[config.mk]
export PLATFORM = asap7
export DESIGN_NAME = spi_tx_serializer
export DESIGN_NICKNAME = d
export VERILOG_FILES = /design/src/rtl/spi_tx_serializer_pkg.sv /design/src/rtl/spi_tx_serializer_word_fifo.sv /design/src/rtl/spi_tx_serializer.sv
export SDC_FILE = /design/constraint.sdc
export NUM_CORES = 1
export LEC_CHECK = 0
export ABC_AREA = 1
export BUFFER_PORTS_ARGS = -buffer_cell BUFx4_ASAP7_75t_R
export CAP_MARGIN = 20
export CORE_ASPECT_RATIO = 0.8
export CORE_MARGIN = 0.5
export CORE_UTILIZATION = 60
export CORNER = TC
export DETAILED_ROUTE_END_ITERATION = 10
export PLACE_DENSITY = 0.89
export SYNTH_ARGS = -nofsm -noshare
export SYNTH_HDL_FRONTEND = slang
export SYNTH_HIERARCHICAL = 1
export SYNTH_MINIMUM_KEEP_SIZE = 0
export SYNTH_SLANG_ARGS = --single-unit
[constraint.sdc]
# times in ps, capacitances in fF
create_clock -name CLK -period 841 [get_ports CLK]
set_input_delay 84.1 -clock CLK [delete_from_list [all_inputs] [get_ports CLK]]
set_output_delay 84.1 -clock CLK [all_outputs]
set_load 1 [all_outputs]
[src/rtl/spi_tx_serializer_pkg.sv]
// Shared types and constants for the SPI transmit serializer.
// Build option: define SPI_TX_PARITY_EN to append an odd-parity bit to every byte.
package spi_tx_serializer_pkg;

    typedef enum logic [1:0] {
        S_IDLE  = 2'd0,
        S_FETCH = 2'd1,
        S_SHIFT = 2'd2,
        S_GAP   = 2'd3
    } state_t;

`ifdef SPI_TX_PARITY_EN
    localparam int BITS_PER_BYTE = 9;
`else
    localparam int BITS_PER_BYTE = 8;
`endif

    localparam int ENTRY_W  = 18;
    localparam int LAST_BIT = 17;
    localparam int ODD_BIT  = 16;

    // ODD only has meaning on the final word of a message.
    function automatic logic [ENTRY_W-1:0] pack_entry(input logic [15:0] data,
                                                      input logic        last,
                                                      input logic        odd);
        return {last, odd & last, data};
    endfunction

endpackage

[src/rtl/spi_tx_serializer_word_fifo.sv]
// Synchronous word FIFO feeding the serializer; depth 2**AW, registered full/empty/count.
// The head entry is read combinationally so FETCH can pop a word written on the previous edge.
module tx_word_fifo #(
    parameter int AW = 4,
    parameter int W  = 18
) (
    input  logic         clk,
    input  logic         rst,
    input  logic         wr_en,
    input  logic [W-1:0] wr_data,
    input  logic         rd_en,
    output logic [W-1:0] rd_data,
    output logic         full,
    output logic         empty,
    output logic [AW:0]  count
);
    localparam int DEPTH = 2 ** AW;

    logic [W-1:0]  mem [DEPTH];
    logic [AW-1:0] wr_ptr;
    logic [AW-1:0] rd_ptr;
    logic [AW:0]   count_next;
    logic          do_wr;
    logic          do_rd;

    // A write while full is refused even if a pop happens on the same edge.
    assign do_wr   = wr_en & ~full;
    assign do_rd   = rd_en & ~empty;
    assign rd_data = mem[rd_ptr];

    always_comb begin
        count_next = count + {{AW{1'b0}}, do_wr} - {{AW{1'b0}}, do_rd};
    end

    always_ff @(posedge clk) begin
        if (do_wr) begin
            mem[wr_ptr] <= wr_data;
        end
    end

    always_ff @(posedge clk or posedge rst) begin
        if (rst) begin
            wr_ptr <= '0;
            rd_ptr <= '0;
            count  <= '0;
            full   <= 1'b0;
            empty  <= 1'b1;
        end else begin
            if (do_wr) begin
                wr_ptr <= wr_ptr + AW'(1);
            end
            if (do_rd) begin
                rd_ptr <= rd_ptr + AW'(1);
            end
            count <= count_next;
            full  <= (count_next == (AW+1)'(DEPTH));
            empty <= (count_next == '0);
        end
    end

endmodule

[src/rtl/spi_tx_serializer.sv]
// SPI transmit serializer: buffers 16-bit FD words and shifts them out MSB-first with byte/message markers.
// Build option: SPI_TX_PARITY_EN adds an odd-parity bit after each byte (markers move onto it).
module spi_tx_serializer
    import spi_tx_serializer_pkg::*;
#(
    parameter int FIFO_AW    = 4,
    parameter int GAP_CYCLES = 2
) (
    input  logic        CLK,
    input  logic        RST,
    input  logic [15:0] DATA,
    input  logic        ENA,
    input  logic        LAST,
    input  logic        ODD,
    output logic        TX_DATA,
    output logic        TX_LOAD,
    output logic        TX_STOP,
    output logic        BUSY,
    output logic        FULL,
    output logic        OVERFLOW
);
    localparam logic [3:0] LAST_IDX = 4'(BITS_PER_BYTE - 1);
    localparam logic [3:0] MARK_IDX = 4'(BITS_PER_BYTE - 2);
    localparam logic [3:0] GAP_IDX  = 4'(GAP_CYCLES - 1);

    state_t             state;
    logic [15:0]        sreg;
    logic               last_reg;
    logic               odd_reg;
    logic               byte_idx;
    logic [3:0]         bit_cnt;
    logic [3:0]         gap_cnt;
`ifdef SPI_TX_PARITY_EN
    logic               parity_bit;
`endif

    logic [ENTRY_W-1:0] head;
    logic               fifo_empty;
    logic [FIFO_AW:0]   fifo_count;
    logic               wr_ok;
    logic               byte_end;
    logic               byte_done;
    logic               final_byte;
    logic               more_bytes;

    tx_word_fifo #(
        .AW (FIFO_AW),
        .W  (ENTRY_W)
    ) u_fifo (
        .clk     (CLK),
        .rst     (RST),
        .wr_en   (ENA),
        .wr_data (pack_entry(DATA, LAST, ODD)),
        .rd_en   (state == S_FETCH),
        .rd_data (head),
        .full    (FULL),
        .empty   (fifo_empty),
        .count   (fifo_count)
    );

    assign wr_ok      = ENA & ~FULL;
    assign byte_end   = (state == S_SHIFT) && (bit_cnt == LAST_IDX);
    assign byte_done  = (GAP_CYCLES == 0) ? byte_end
                                          : ((state == S_GAP) && (gap_cnt == GAP_IDX));
    assign final_byte = last_reg & (odd_reg ? (byte_idx == 1'b0) : (byte_idx == 1'b1));
    assign more_bytes = (byte_idx == 1'b0) && !(last_reg && odd_reg);

    always_ff @(posedge CLK or posedge RST) begin
        if (RST) begin
            state      <= S_IDLE;
            sreg       <= '0;
            last_reg   <= 1'b0;
            odd_reg    <= 1'b0;
            byte_idx   <= 1'b0;
            bit_cnt    <= '0;
            gap_cnt    <= '0;
`ifdef SPI_TX_PARITY_EN
            parity_bit <= 1'b0;
`endif
            TX_DATA    <= 1'b0;
            TX_LOAD    <= 1'b0;
            TX_STOP    <= 1'b0;
            BUSY       <= 1'b0;
            OVERFLOW   <= 1'b0;
        end else begin
            if (ENA && FULL) begin
                OVERFLOW <= 1'b1;
            end
            TX_DATA <= 1'b0;
            TX_LOAD <= 1'b0;
            TX_STOP <= 1'b0;
            BUSY    <= 1'b1;

            case (state)
                S_IDLE: begin
                    // Looking at the incoming write saves a cycle of first-bit latency.
                    if ((fifo_count != '0) || wr_ok) begin
                        state <= S_FETCH;
                    end else begin
                        BUSY <= 1'b0;
                    end
                end
                S_FETCH: begin
                    sreg     <= {head[14:0], 1'b0};
                    TX_DATA  <= head[15];
                    last_reg <= head[LAST_BIT];
                    odd_reg  <= head[ODD_BIT];
                    byte_idx <= 1'b0;
                    bit_cnt  <= '0;
`ifdef SPI_TX_PARITY_EN
                    parity_bit <= ~^head[15:8];
`endif
                    state    <= S_SHIFT;
                end
                S_SHIFT: begin
                    if (!byte_end) begin
                        bit_cnt <= bit_cnt + 4'd1;
                        if (bit_cnt == MARK_IDX) begin
                            TX_LOAD <= 1'b1;
                            TX_STOP <= final_byte;
                        end
`ifdef SPI_TX_PARITY_EN
                        if (bit_cnt == 4'd7) begin
                            TX_DATA <= parity_bit;
                        end else begin
                            TX_DATA <= sreg[15];
                            sreg    <= {sreg[14:0], 1'b0};
                        end
`else
                        TX_DATA <= sreg[15];
                        sreg    <= {sreg[14:0], 1'b0};
`endif
                    end else begin
                        state   <= S_GAP;
                        gap_cnt <= '0;
                    end
                end
                S_GAP: begin
                    gap_cnt <= gap_cnt + 4'd1;
                end
                default: begin
                    state <= S_IDLE;
                end
            endcase

            // End of a byte (after its gap, if any) decides what the line does next.
            if (byte_done) begin
                if (more_bytes) begin
                    byte_idx <= 1'b1;
                    bit_cnt  <= '0;
                    TX_DATA  <= sreg[15];
                    sreg     <= {sreg[14:0], 1'b0};
`ifdef SPI_TX_PARITY_EN
                    parity_bit <= ~^sreg[15:8];
`endif
                    state    <= S_SHIFT;
                end else if (!fifo_empty) begin
                    state <= S_FETCH;
                end else begin
                    state <= S_IDLE;
                    BUSY  <= wr_ok;
                end
            end
        end
    end

endmodule

Yosys cells after proc, flatten, opt, wreduce, memory -nomap -nowiden. Memory sizes are Yosys's and may differ from the RTL's. Cells that the tools add are included.

Bits in registers: 49. Bits in writable memories: 288. Bits of input ports: 21. Memories kept: 1.

Memories: u_fifo.mem (words 16, bits a word 18, read ports 1, clocked after memory_dff 0, write ports 1, RTL line spi_tx_serializer_word_fifo.sv:19) `logic [W-1:0] mem [DEPTH];`.

Add/subtract/negate cells: 6. Eq/ne operators: 10. Mux-type cells: 37. Bitwise operators: 7. Reduce and logical (&&, ||, !) cells: 14.

Operator list (number): $mux W16 (3); $pmux W16 S2 (1); $mux W1 (21); $add A4 B1 Y4 const B (4); $mux W4 (4); $pmux W4 S2 (2); $eq A4 B3 Y1 const B (2); $mux W2 (4); $ne A3 B3 Y1 const B (2); $pmux W2 S3 (1); $add A5 B1 Y5 (1); $eq A5 B5 Y1 const B (1); $logic_and A1 B1 Y1 (5); $logic_not A5 Y1 (1); $reduce_bool A5 Y1 (1); $sub A5 B1 Y5 (1); $and A1 B1 Y1 (4); $eq A2 B2 Y1 const B (2); $eq A4 B1 Y1 const B (1); $reduce_bool A4 Y1 (1); $not A1 Y1 (3); $reduce_and A3 Y1 (1); $eq A2 B1 Y1 const B (1); $logic_not A2 Y1 (1); 6 further kinds (6).

Logic depth before layout (Yosys ltp). Gate-level depths: netlist of run 1.

Depth in word-level cells: 8. Mapped depth: 12. Gate-level depth less buffers: 11.

Hierarchy. Netlist of run 1, hierarchy kept.

By module, submodules not included: tx_word_fifo (times used 1, cells an instance 1612, area an instance 220.902 um^2); spi_tx_serializer (times used 1, cells an instance 206, area an instance 28.664 um^2).

Least setup slack after synthesis of run 1. OpenSTA, ideal clock, no wires.

Path type: flip-flop to flip-flop. From: reg state[1]. To: reg u_fifo.empty. Library setup time: 28.4 ps. Arrival time: 330.5 ps. Required time: 812.6 ps. Slack: 482.1 ps. Cell stages (with the launch flop): 11. Path through: DFFASRHQNx1 > INVx2 > NOR2x2 > AND2x2 > NAND2x1 > AOI21x1 > FAx1 > AND2x2 > AOI22x1 > XOR2x2 > AOI211x1.

Cells in the longest elaborated chain, start to end: 4.

RTL lines: start: declaration (RTL line spi_tx_serializer.sv:26) `state_t state;`; start signal: assignment (RTL line spi_tx_serializer.sv:70) `state <= S_IDLE;`; start signal: assignment (RTL line spi_tx_serializer.sv:98) `state <= S_FETCH;`; start signal: assignment (RTL line spi_tx_serializer.sv:113) `state <= S_SHIFT;`; $eq A2 B1 Y1 (RTL line spi_tx_serializer.sv:54) `.rd_en (state == S_FETCH),`; $and A1 B1 Y1 (RTL line spi_tx_serializer_word_fifo.sv:28) `assign do_rd = rd_en & ~empty;`; $sub A5 B1 Y5 (RTL line spi_tx_serializer_word_fifo.sv:32) `count_next = count + {{AW{1'b0}}, do_wr} - {{AW{1'b0}}, do_rd};`; via u_fifo.count_next[4] (RTL line spi_tx_serializer_word_fifo.sv:22) `logic [AW:0] count_next;`; $logic_not A5 Y1 (RTL line spi_tx_serializer_word_fifo.sv:57) `empty <= (count_next == '0);`; end signal: assignment (RTL line spi_tx_serializer_word_fifo.sv:57); end: declaration (RTL line spi_tx_serializer_word_fifo.sv:14) `output logic empty,`.

The timed path passes the listed nets, and every way through them passes these cells. A chain may end at the register's enable or synchronous reset.

Final worst setup path of run 1.
From: reg u_fifo.rd_ptr[0]. To: reg sreg[5].

Cells in the longest elaborated chain, start to end: 4.

RTL lines: start: declaration (RTL line spi_tx_serializer_word_fifo.sv:21) `logic [AW-1:0] rd_ptr;`; start signal: assignment (RTL line spi_tx_serializer_word_fifo.sv:53) `rd_ptr <= rd_ptr + AW'(1);`; $mem_v2 Z16 W18 (*); via head[4] (RTL line spi_tx_serializer.sv:37) `logic [ENTRY_W-1:0] head;`; $pmux W16 S2 (*) (RTL line spi_tx_serializer.sv:94) `case (state)`; $mux W16 (RTL line spi_tx_serializer.sv:148) `if (more_bytes) begin`; $mux W16 (*) (RTL line spi_tx_serializer.sv:147) `if (byte_done) begin`; end signal: assignment (RTL line spi_tx_serializer.sv:104) `sreg <= {head[14:0], 1'b0};`; end signal: assignment (RTL line spi_tx_serializer.sv:131) `sreg <= {sreg[14:0], 1'b0};`; end signal: assignment (RTL line spi_tx_serializer.sv:152) `sreg <= {sreg[14:0], 1'b0};`; end: declaration (RTL line spi_tx_serializer.sv:27) `logic [15:0] sreg;`.

Mark *: on every way through the listed nets, which the timed path passes. The rest lies on a longest branch.

==> results.toml, run 1 <==
[pwr]
powerDensity_nw_per_um2 = 10400
p_leak_nw = 197
p_total_mw = 2.59
peakVddDrop_v = 0.00393

[timing]
relSlewSlack_pct = 28.3
tightest_slew_ps = 229
rsz0062_at_grt = "false"
finalHoldViolations = 0
finalSetupTns_ps = 0
layout_worst_path_cycle_share_pct = 58.2
whs_ps = 25.4
max_freq_mhz = 2040
setup_viol = 0
clock_skew_ps = 9.16
final_max_slew_viol_count = 0
layout_min_cycle_time_ps = 490

[synthesis]
synthTopCellsByArea = "DFFHQNx1 (34%), OAI21x1 (15%), NAND2x1 (14%), AO21x1 (8.0%), DFFASRHQNx1 (7.4%)"
synth.distinct_cells = 35
synth-async-reset-ratio_pct = 14.5
ys_seq_elements = 337
yosys-top-cells-count = "NAND2x1 (400), OAI21x1 (317), DFFHQNx1 (288)"
syn_area_per_cell_um2 = 0.137
syn_area_um2 = 250
yosysTopAreaCellShare_pct = 33.7
synth_top_flop_cell = "DFFHQNx1"
netlist_instances = 1818
seq_area_frac_synth_pct = 41.1
yosys_warnings = 33
yosysMostFrequentCell = "NAND2x1"
synth_area_leader_cell = "DFFHQNx1"

[outcome]
outcome = "complete, no violations"

[route]
ant_nets = 0
via_per_inst = 8.00
firstDrtPassIters = 4
totalWireLength_um = 4530
drc = 0
vias = 15300
drt-initial-drc-count = 279
post_drt_wl_per_cell_um = 2.36

[grt]
grt.total_usage_pct = 12.1
grt_pass1_vias = 13900
grt_remaining_overflow = 0
grt_pass1_wl_um = 7110
grt_max_degree = 82

[final_layout]
diodes = 0
stdcell_count = 1915
max_flop_register = "u_fifo/mem"
nets = 1791
reg_top3 = "u_fifo/mem (288), sreg (16), u_fifo/count (5)"
postLayoutCoreUtil_pct = 60.5
drive_above_1_share_pct = 14.5
largest_reg_flops = 288
area_growth_pct = -0.222
fillerInstances = 1956

[floorplan]
dieArea_um2 = 458
die_x_um = 23.8
row_count = 67
core_um2 = 411
io_pins = 27
fp.dieH_um = 19.2
initial_core_util_pct = 60.7

[hold_path]
hp-class = "input pin to flop"
worstHoldEndpoint = "OVERFLOW$_DFFE_PP0P_"
holdPathStages = 2
hold_path.startpoint = "ENA"

[worst_setup_path]
rr_worst_depth = 10
cp.arrival_ps = 553
rr_startpoint = "u_fifo/rd_ptr[0]$_DFFE_PP0P_"
r2r_slack_ps = 351
critPathKind = "flop to flop"
required_ps = 904
slowest_stage = "DFFASRHQNx1"
worstReg2RegEnd = "sreg[5]$_DFF_PP0_"
cp_cell_sequence = "INVx4, BUFx6f, AO21x1, AO21x1, NAND2x1, OAI21x1, NAND2x2, AND3x1, AOI21x1, OAI21x1"
cpPeakStageDelay_ps = 103
critPathCaptureType = "flop"
crit_path_start_kind = "flop"
crit_fanout = 79

[clocking]
htree_levels = 1
cts_hold_buf = 0
cts_setup_buffers = 0
cts.clk_slew.worst_paths_ps = 18
cts-root-buf = "BUFx8"
clock_latency_ps = 91
clk_path_buf_depth = 3
cts-buffers-inserted = 18
cts-resized-gates = 0
cts_sinks = 337
cts_tree = "built"

[job]
cap_violations = 0

[place]
dp.cells = 1883
gp_congestion = 0.558
portBuffers = 26
dp_hpwl_um = 2710
==> report_power, final <==
group          internal, mW  switching, mW  total, mW  leakage [nW]
registers             0.915          0.195       1.11          74.4
logic                 0.522          0.626       1.15           112
clock network         0.168          0.167      0.335          11.0
==> stage by stage <==
step                      setup WS [ps]  instance area [µm²]
after global placement              370                  241
after CTS                           364                  249
after global routing                348                  249
after floorplan                     482                  252
final                               351                  249
after detailed placement            356                  241
==> worst max path at each step <==
stage / startpoint / slack (ps) / end / cells past startpoint
2_1_floorplan: state[1]$_DFFE_PP0P_ / 482 / u_fifo/empty$_DFF_PP1_ / 10
3_3_place_gp: state[1]$_DFFE_PP0P_ / 370 / u_fifo/empty$_DFF_PP1_ / 10
3_5_place_dp: state[1]$_DFFE_PP0P_ / 356 / u_fifo/empty$_DFF_PP1_ / 10
4_1_cts: state[1]$_DFFE_PP0P_ / 364 / u_fifo/empty$_DFF_PP1_ / 10
5_1_grt: state[1]$_DFFE_PP0P_ / 348 / u_fifo/empty$_DFF_PP1_ / 10
6_report: u_fifo/rd_ptr[0]$_DFFE_PP0P_ / 351 / sreg[5]$_DFF_PP0_ / 10
==> routing by layer <==
layer / vias up / wire (µm) / part of all wire (%) / global-route usage, %
M5: 0 / 74 / 1.6 / 1.30
M3: 905 / 2290 / 50 / 25.9
M1: 5826 / - / - / -
M4: 64 / 524 / 12 / 2.41
M6: 0 / 0 / 0 / 0
M2: 8534 / 1640 / 36 / 29.1
M7: - / 0 / 0 / 0
==> final cells by class <==
cell class	instances	area, µm²	area share (%)
clock buffer	26	6.59	2.65
clock inverter	6	1.02	0.410
inverter	58	2.70	1.08
multi-input combinational	1254	125	50.3
sequential	337	103	41.2
tap	134	3.91	1.57
tie	49	2.14	0.861
timing repair buffer	51	4.96	1.99
==> logic make-up after synthesis <==
logic type	count (synthesis)	synth area share, %
AO/OA/AOI/OAI	682	28.9
XOR/XNOR	14	0.900
adder cells (fa/ha/maj)	1	0.0818
buffers and inverters	225	8.73
flip-flops	337	41.1
other	2	0.0351
AND/OR/NAND/NOR	557	20.2
==> critical path: cells and delay by family (launching register included) <==
| kind | cells | cell delay, ps |
|---|---|---|
| AO/OA/AOI/OAI | 5 | 111 |
| buffers and inverters | 2 | 137 |
| flip-flops | 1 | 103 |
| AND/OR/NAND/NOR | 3 | 60 |
==> layout by cell type (no fill, tap or decap), types with 3 or more instances in the layout <==
cell type,Yosys,layout
NAND2x1,400,400
OAI21x1,317,317
DFFHQNx1,288,288
AO21x1,227,227
AND2x2,71,71
AOI21x1,69,69
OA21x2,64,64
INVx1,50,50
DFFASRHQNx1,49,49
TIEHIx1,2,49
AND3x1,37,37
BUFx4,0,26
BUFx3,8,23
NOR2x1,19,19
BUFx16f,0,15
NAND2x2,12,12
XOR2x2,11,11
BUFx8,0,7
INVx2,7,6
NAND3x1,5,5
INVx3,1,5
NOR3x1,3,3
NOR2x2,3,3
XNOR2x2,3,3
Note: power is estimated with default switching activity, not from simulation.
==> run 2, diff against run 1 <==
- CORE_UTILIZATION: 60 -> 57
- PLACE_DENSITY: 0.89 -> 0.88
- clock period: 841 -> 420 ps (I/O delays scaled with it)
==> run 2 against run 1 <==
- global-route usage down 0.24 points
- wire length up 3.6%
- clock power grew 100%
- via count decreased by 0.13%
- die area rose by 5.0%
- cell count increased by 0.99%
- first-iteration DRC count rose by 18%
- sequential cell count stayed put
- combinational power rose by 100%
- critical path type unchanged
- cell area is 0.81% higher
==> results.toml, run 2 (synthesized netlist as in run 1, its figures left out) <==
[worst_setup_path]
required_ps = 487
slowest_stage = "DFFASRHQNx1"
crit_path_start_kind = "flop"
critPathCaptureType = "flop"
crit_fanout = 146
critPathKind = "flop to flop"
cpPeakStageDelay_ps = 75
cp_cell_sequence = "BUFx10, AND2x2, OA21x2, NAND2x1, NAND2x1, NAND2x2, AND3x1, AOI21x1, OAI21x1"
cp.arrival_ps = 453
cp_common_cell = "NAND2x1"

[clocking]
cts_setup_buffers = 0
cts_sinks = 337
cts-buffers-inserted = 18
clock_latency_ps = 90
cts_tree = "built"
clk_path_buf_depth = 3
cts.clk_slew.worst_paths_ps = 21
cts-root-buf = "BUFx8"
htree_levels = 1

[grt]
grt_pass1_wl_um = 7320
grt_pass1_vias = 14000
grt_max_degree = 147
grt_remaining_overflow = 0
grt.total_usage_pct = 11.9

[final_layout]
nets = 1807
ff_latch_area_um2 = 103
largest_reg_flops = 288
reg_top3 = "u_fifo/mem (288), sreg (16), u_fifo/count (5)"
mostFrequentLayoutCells = "NAND2x1 (400), OAI21x1 (317), DFFHQNx1 (288), AO21x1 (227), AND2x2 (71)"
stdcell_count = 1934
drive_above_1_share_pct = 15.3
max_flop_register = "u_fifo/mem"
multi_input_area_um2 = 125
stdcell_area_um2 = 251
area_growth_pct = 0.590
diodes = 0
final_common_cell = "NAND2x1"
fillerInstances = 2044

[floorplan]
fp.dieH_um = 19.7
row_count = 69
initial_core_util_pct = 57.4
die_x_um = 24.4
core_um2 = 435
dieArea_um2 = 481
io_pins = 27

[route]
firstDrtPassIters = 4
ant_nets = 0
drc = 0
post_drt_wl_per_cell_um = 2.43
vias = 15300
via_per_inst = 7.92
totalWireLength_um = 4690
drt-initial-drc-count = 329

[timing]
whs_ps = 2.51
layout_min_cycle_time_ps = 386
relSlewSlack_pct = 36.0
max_freq_mhz = 2590
tightest_slew_ps = 205
setup_viol = 0
clock_skew_ps = 9.58
finalHoldViolations = 0
layout_worst_path_cycle_share_pct = 91.9
finalSetupTns_ps = 0
final_max_slew_viol_count = 0
rsz0062_at_grt = "false"

[hold_path]
hp-class = "input pin to flop"

[pwr]
p_total_mw = 5.22
powerDensity_nw_per_um2 = 20800
peakVddDrop_v = 0.00981
p_leak_nw = 202

[job]
cap_violations = 0

[place]
dp.cells = 1900
portBuffers = 26
gp_congestion = 0.547
place_area_um2 = 244
dp_hpwl_um = 2810

[outcome]
outcome = "complete, no violations"
-- run 2: cell count changes in the layout (fill, tap and decap cells not counted), moves of 2 or more --
cell / delta
BUFx4f: +2
BUFx3: -2
BUFx8: -4
INVx3: -3
BUFx6f: +13
BUFx2: +6
-- run 2: final cells by class --
type | instances | share of cell area, %
clock inverter | 3 | 0.110
timing repair buffer | 67 | 2.91
clock buffer | 28 | 2.75
tie | 49 | 0.854
sequential | 337 | 40.9
multi-input combinational | 1254 | 49.8
tap | 138 | 1.60
inverter | 58 | 1.07
-- run 2: through the flow --
stage          setup slack, ps  utilization, %
6_report                  33.9            57.8
5_1_grt                   30.4            57.8
4_1_cts                   44.3            57.7
3_5_place_dp              38.8            56.1
3_3_place_gp              46.4            56.1
2_1_floorplan             61.1               -
-- run 2: per-layer routing --
metal	up-vias	share of wire, %	wire length, µm	global-route usage [%]
M7	-	0	0	0
M6	0	0	0	0
M5	0	1.5	71	1.24
M4	63	14	648	3.21
M3	958	49	2310	24.3
M2	8431	35	1660	29.0
M1	5857	-	-	-
-- run 2: path summary, 6_finish.rpt --
check / from / endpoint / slack [ps] / depth (start not counted)
hold / removal: DATA[0] / u_fifo/mem[2][0]$_DFFE_PP_ / 3 / 3
hold reg to reg: u_fifo/mem[6][10]$_DFFE_PP_ / u_fifo/mem[6][10]$_DFFE_PP_ / 50 / 1
setup reg to reg: u_fifo/rd_ptr[0]$_DFFE_PP0P_ / sreg[13]$_DFF_PP0_ / 34 / 9
min in group asynchronous: RST / u_fifo/count[0]$_DFF_PP0_ / 7 / 3
max in group asynchronous: RST / sreg[4]$_DFF_PP0_ / 287 / 4
setup / recovery: u_fifo/rd_ptr[0]$_DFFE_PP0P_ / sreg[13]$_DFF_PP0_ / 34 / 9
-- run 2: repair_timing --
| action | CTS | global route |
|---|---|---|
| gates resized for setup | 0 | 0 |
| hold endpoints to repair | 16 | 1 |
| hold buffers | 2 | 1 |
| endpoints found under the setup margin | 0 | 0 |
-- run 2: power breakdown --
part | leakage (nW) | internal, mW | switching, mW
Combinational | 117 | 1.06 | 1.28
Sequential | 74.4 | 1.83 | 0.374
Clock | 10.9 | 0.344 | 0.329
Total | 202 | 3.23 | 1.99
-- run 2: critical path, delay by kind of cell, from the launching register on --
family          cells  cell delay (ps)
compound gates      3               52
buf+inv             1               53
flops               1               75
simple gates        5              130
==> run 3, diff against run 2 <==
- CTS_CLUSTER_SIZE: not set -> 30
- SYNTH_HIERARCHICAL: 1 -> not set
- SYNTH_MINIMUM_KEEP_SIZE: 0 -> not set
==> run 3 against run 2 <==
- non-clock buffer count rose by 33
- sequential share of layout area down 1.3 points
- register-to-register slack better by 3 ps
- fmax grew 0.68%
- combinational power is 21% higher
- clock skew is 0.45 ps lower
- hold slack improved by 1.8 ps
- worst setup slack gained 2.6 ps
- clock power is 3% higher
- via count grew 3.3%
- global-route usage is 0.30 points lower
- wire length shrank 0.13%
- critical endpoint is now u_fifo.empty$_DFF_PP1_
- highest routed layer is now M6
==> results.toml, run 3 <==
[timing]
relSlewSlack_pct = 48.3
whs_ps = 4.30
final_max_slew_viol_count = 0
rsz0062_at_grt = "false"
finalHoldViolations = 0
finalSetupTns_ps = 0
tightest_slew_ps = 165
fin_ws_ps = 36.5
setup_viol = 0
max_freq_mhz = 2610
layout_min_cycle_time_ps = 383
clock_skew_ps = 9.13
layout_worst_path_cycle_share_pct = 91.3

[worst_setup_path]
cp_num_buf_inv = 2
rr_worst_depth = 11
worstReg2RegEnd = "u_fifo.empty$_DFF_PP1_"
crit_cells = 11
critPathCaptureType = "flop"
crit_path_start_kind = "flop"
cpPeakStageDelay_ps = 84
path_delay_family = "flip-flops"
r2r_slack_ps = 37
critPathKind = "flop to flop"
cp.arrival_ps = 448
rr_startpoint = "state[0]$_DFFE_PP0P_"
required_ps = 485
slowest_stage = "DFFASRHQNx1"
cp_cell_sequence = "INVx2, NAND2x2, OAI21x1, AOI21x1, INVx1, FAx1, XOR2x2, XOR2x2, NOR2x1, OAI21x1, AOI211x1"
crit_fanout = 4

[synthesis]
ys_seq_elements = 337
yosysMostFrequentCell = "NOR2x1"
yosysTopAreaCellShare_pct = 33.1
netlist_instances = 1935
syn_area_per_cell_um2 = 0.131
synth_area_leader_cell = "DFFHQNx1"
yosys-top-cells-count = "NOR2x1 (408), DFFHQNx1 (288), AO21x2 (175)"
seq_area_frac_synth_pct = 40.4
synth-async-reset-ratio_pct = 14.5
syn_area_um2 = 254
synth.distinct_cells = 36
synth_top_flop_cell = "DFFHQNx1"
yosys_warnings = 1
synthTopCellsByArea = "DFFHQNx1 (33%), NOR2x1 (14%), DFFASRHQNx1 (7.3%), AO21x2 (7.0%), AOI21x1 (6.6%)"

[floorplan]
fp.dieH_um = 19.9
core_um2 = 438
die_x_um = 24.6
initial_core_util_pct = 58.0
row_count = 69
io_pins = 27
dieArea_um2 = 488

[final_layout]
stdcell_count = 2109
area_growth_pct = 2.32
final_common_cell = "NOR2x1"
reg_top3 = "u_fifo.mem (288), sreg (16), u_fifo.count (5)"
diodes = 0
mostFrequentLayoutCells = "NOR2x1 (408), DFFHQNx1 (288), AO21x2 (175), INVx1 (166), AOI21x1 (144)"
max_flop_register = "u_fifo.mem"
fillerInstances = 2017
largest_reg_flops = 288
drive_above_1_share_pct = 21.4
nets = 1981

[route]
post_drt_wl_per_cell_um = 2.22
totalWireLength_um = 4690
vias = 15800
drc = 0
firstDrtPassIters = 4
via_per_inst = 7.50
drt-initial-drc-count = 406
ant_nets = 0

[clocking]
clock_latency_ps = 91
cts_setup_buffers = 0
htree_levels = 1
cts.clk_slew.worst_paths_ps = 20
cts-buffers-inserted = 18
cts_sinks = 337
clk_path_buf_depth = 3
cts-root-buf = "BUFx8"
cts_tree = "built"

[grt]
grt.total_usage_pct = 11.6
grt_pass1_wl_um = 7340
grt_remaining_overflow = 0
grt_max_degree = 83
grt_pass1_vias = 14300

[outcome]
outcome = "complete, no violations"

[place]
gp_congestion = 0.564
dp_hpwl_um = 3000
portBuffers = 26
dp.cells = 2057
dpl_worst_slack_ps = 40.2

[pwr]
p_total_mw = 5.73
peakVddDrop_v = 0.00822
powerDensity_nw_per_um2 = 22100
p_leak_nw = 195

[job]
cap_violations = 0

[hold_path]
hp-class = "input pin to asynchronous set/reset pin"
==> run 3: area by class of cell <==
type	count	area, µm²	share of cell area [%]
Clock buffer	26	7.01	2.70
Clock inverter	6	0.496	0.191
Inverter	177	7.92	3.05
Multi-Input combinational cell	1276	125	48.3
Sequential cell	337	103	39.5
Tap cell	138	4.02	1.55
Tie cell	49	2.14	0.826
Timing Repair Buffer	100	10.0	3.85
==> run 3: stage by stage <==
step                utilization [%]  instance area, µm²
floorplan                         -                 256
global placement               57.2                 251
detailed placement             57.2                 251
CTS                            59.3                 259
global route                   59.3                 259
finish                         59.3                 259
==> run 3: worst reg2reg max path, stage by stage, from the launching register on <==
cell         delay [ps]
DFFASRHQNx1          84
INVx2                30
NAND2x2              14
OAI21x1              20
AOI21x1              24
INVx1                22
FAx1                 40
XOR2x2               47
XOR2x2               29
NOR2x1               14
OAI21x1              18
AOI211x1             17
==> run 3: worst max-delay path by stage <==
| stage | startpoint | to | slack, ps |
|---|---|---|---|
| finish | state[0]$_DFFE_PP0P_ | u_fifo.empty$_DFF_PP1_ | 37 |
| global placement | state[0]$_DFFE_PP0P_ | u_fifo.full$_DFF_PP0_ | 49 |
| floorplan | state[1]$_DFFE_PP0P_ | u_fifo.empty$_DFF_PP1_ | 8 |
| CTS | state[0]$_DFFE_PP0P_ | u_fifo.empty$_DFF_PP1_ | 37 |
| detailed placement | state[0]$_DFFE_PP0P_ | u_fifo.full$_DFF_PP0_ | 40 |
| global route | state[0]$_DFFE_PP0P_ | u_fifo.empty$_DFF_PP1_ | 24 |
==> run 3: logic make-up (layout without fill, tap and decap cells) <==
family | Yosys count | in the layout | share of synthesized area (%)
AOI/OAI and AO/OA | 596 | 596 | 24.8
xor gates and xnor gates | 11 | 11 | 0.696
adders and majority gates | 1 | 1 | 0.0805
buffers and inverters | 321 | 309 | 10.1
DFF | 337 | 337 | 40.4
other | 1 | 49 | 0.0172
and+or+nand+nor | 668 | 668 | 23.8
==> run 3: timing repair <==
action	CTS	global route
hold buffers	20	0
gates resized for setup	0	0
setup endpoints to repair	0	0
endpoints found under the hold margin	208	0
==> run 3: per-layer routing <==
layer,vias up,wire length [µm],track usage (%)
M7,-,0,0
M6,0,2,0
M5,2,63,1.11
M4,62,616,1.96
M3,959,2260,23.6
M2,8645,1750,29.4
M1,6151,-,-
==> run 3: power breakdown <==
part	internal, mW	total, mW	switching, mW
registers	1.83	2.22	0.384
logic	1.28	2.82	1.54
clock network	0.357	0.689	0.331
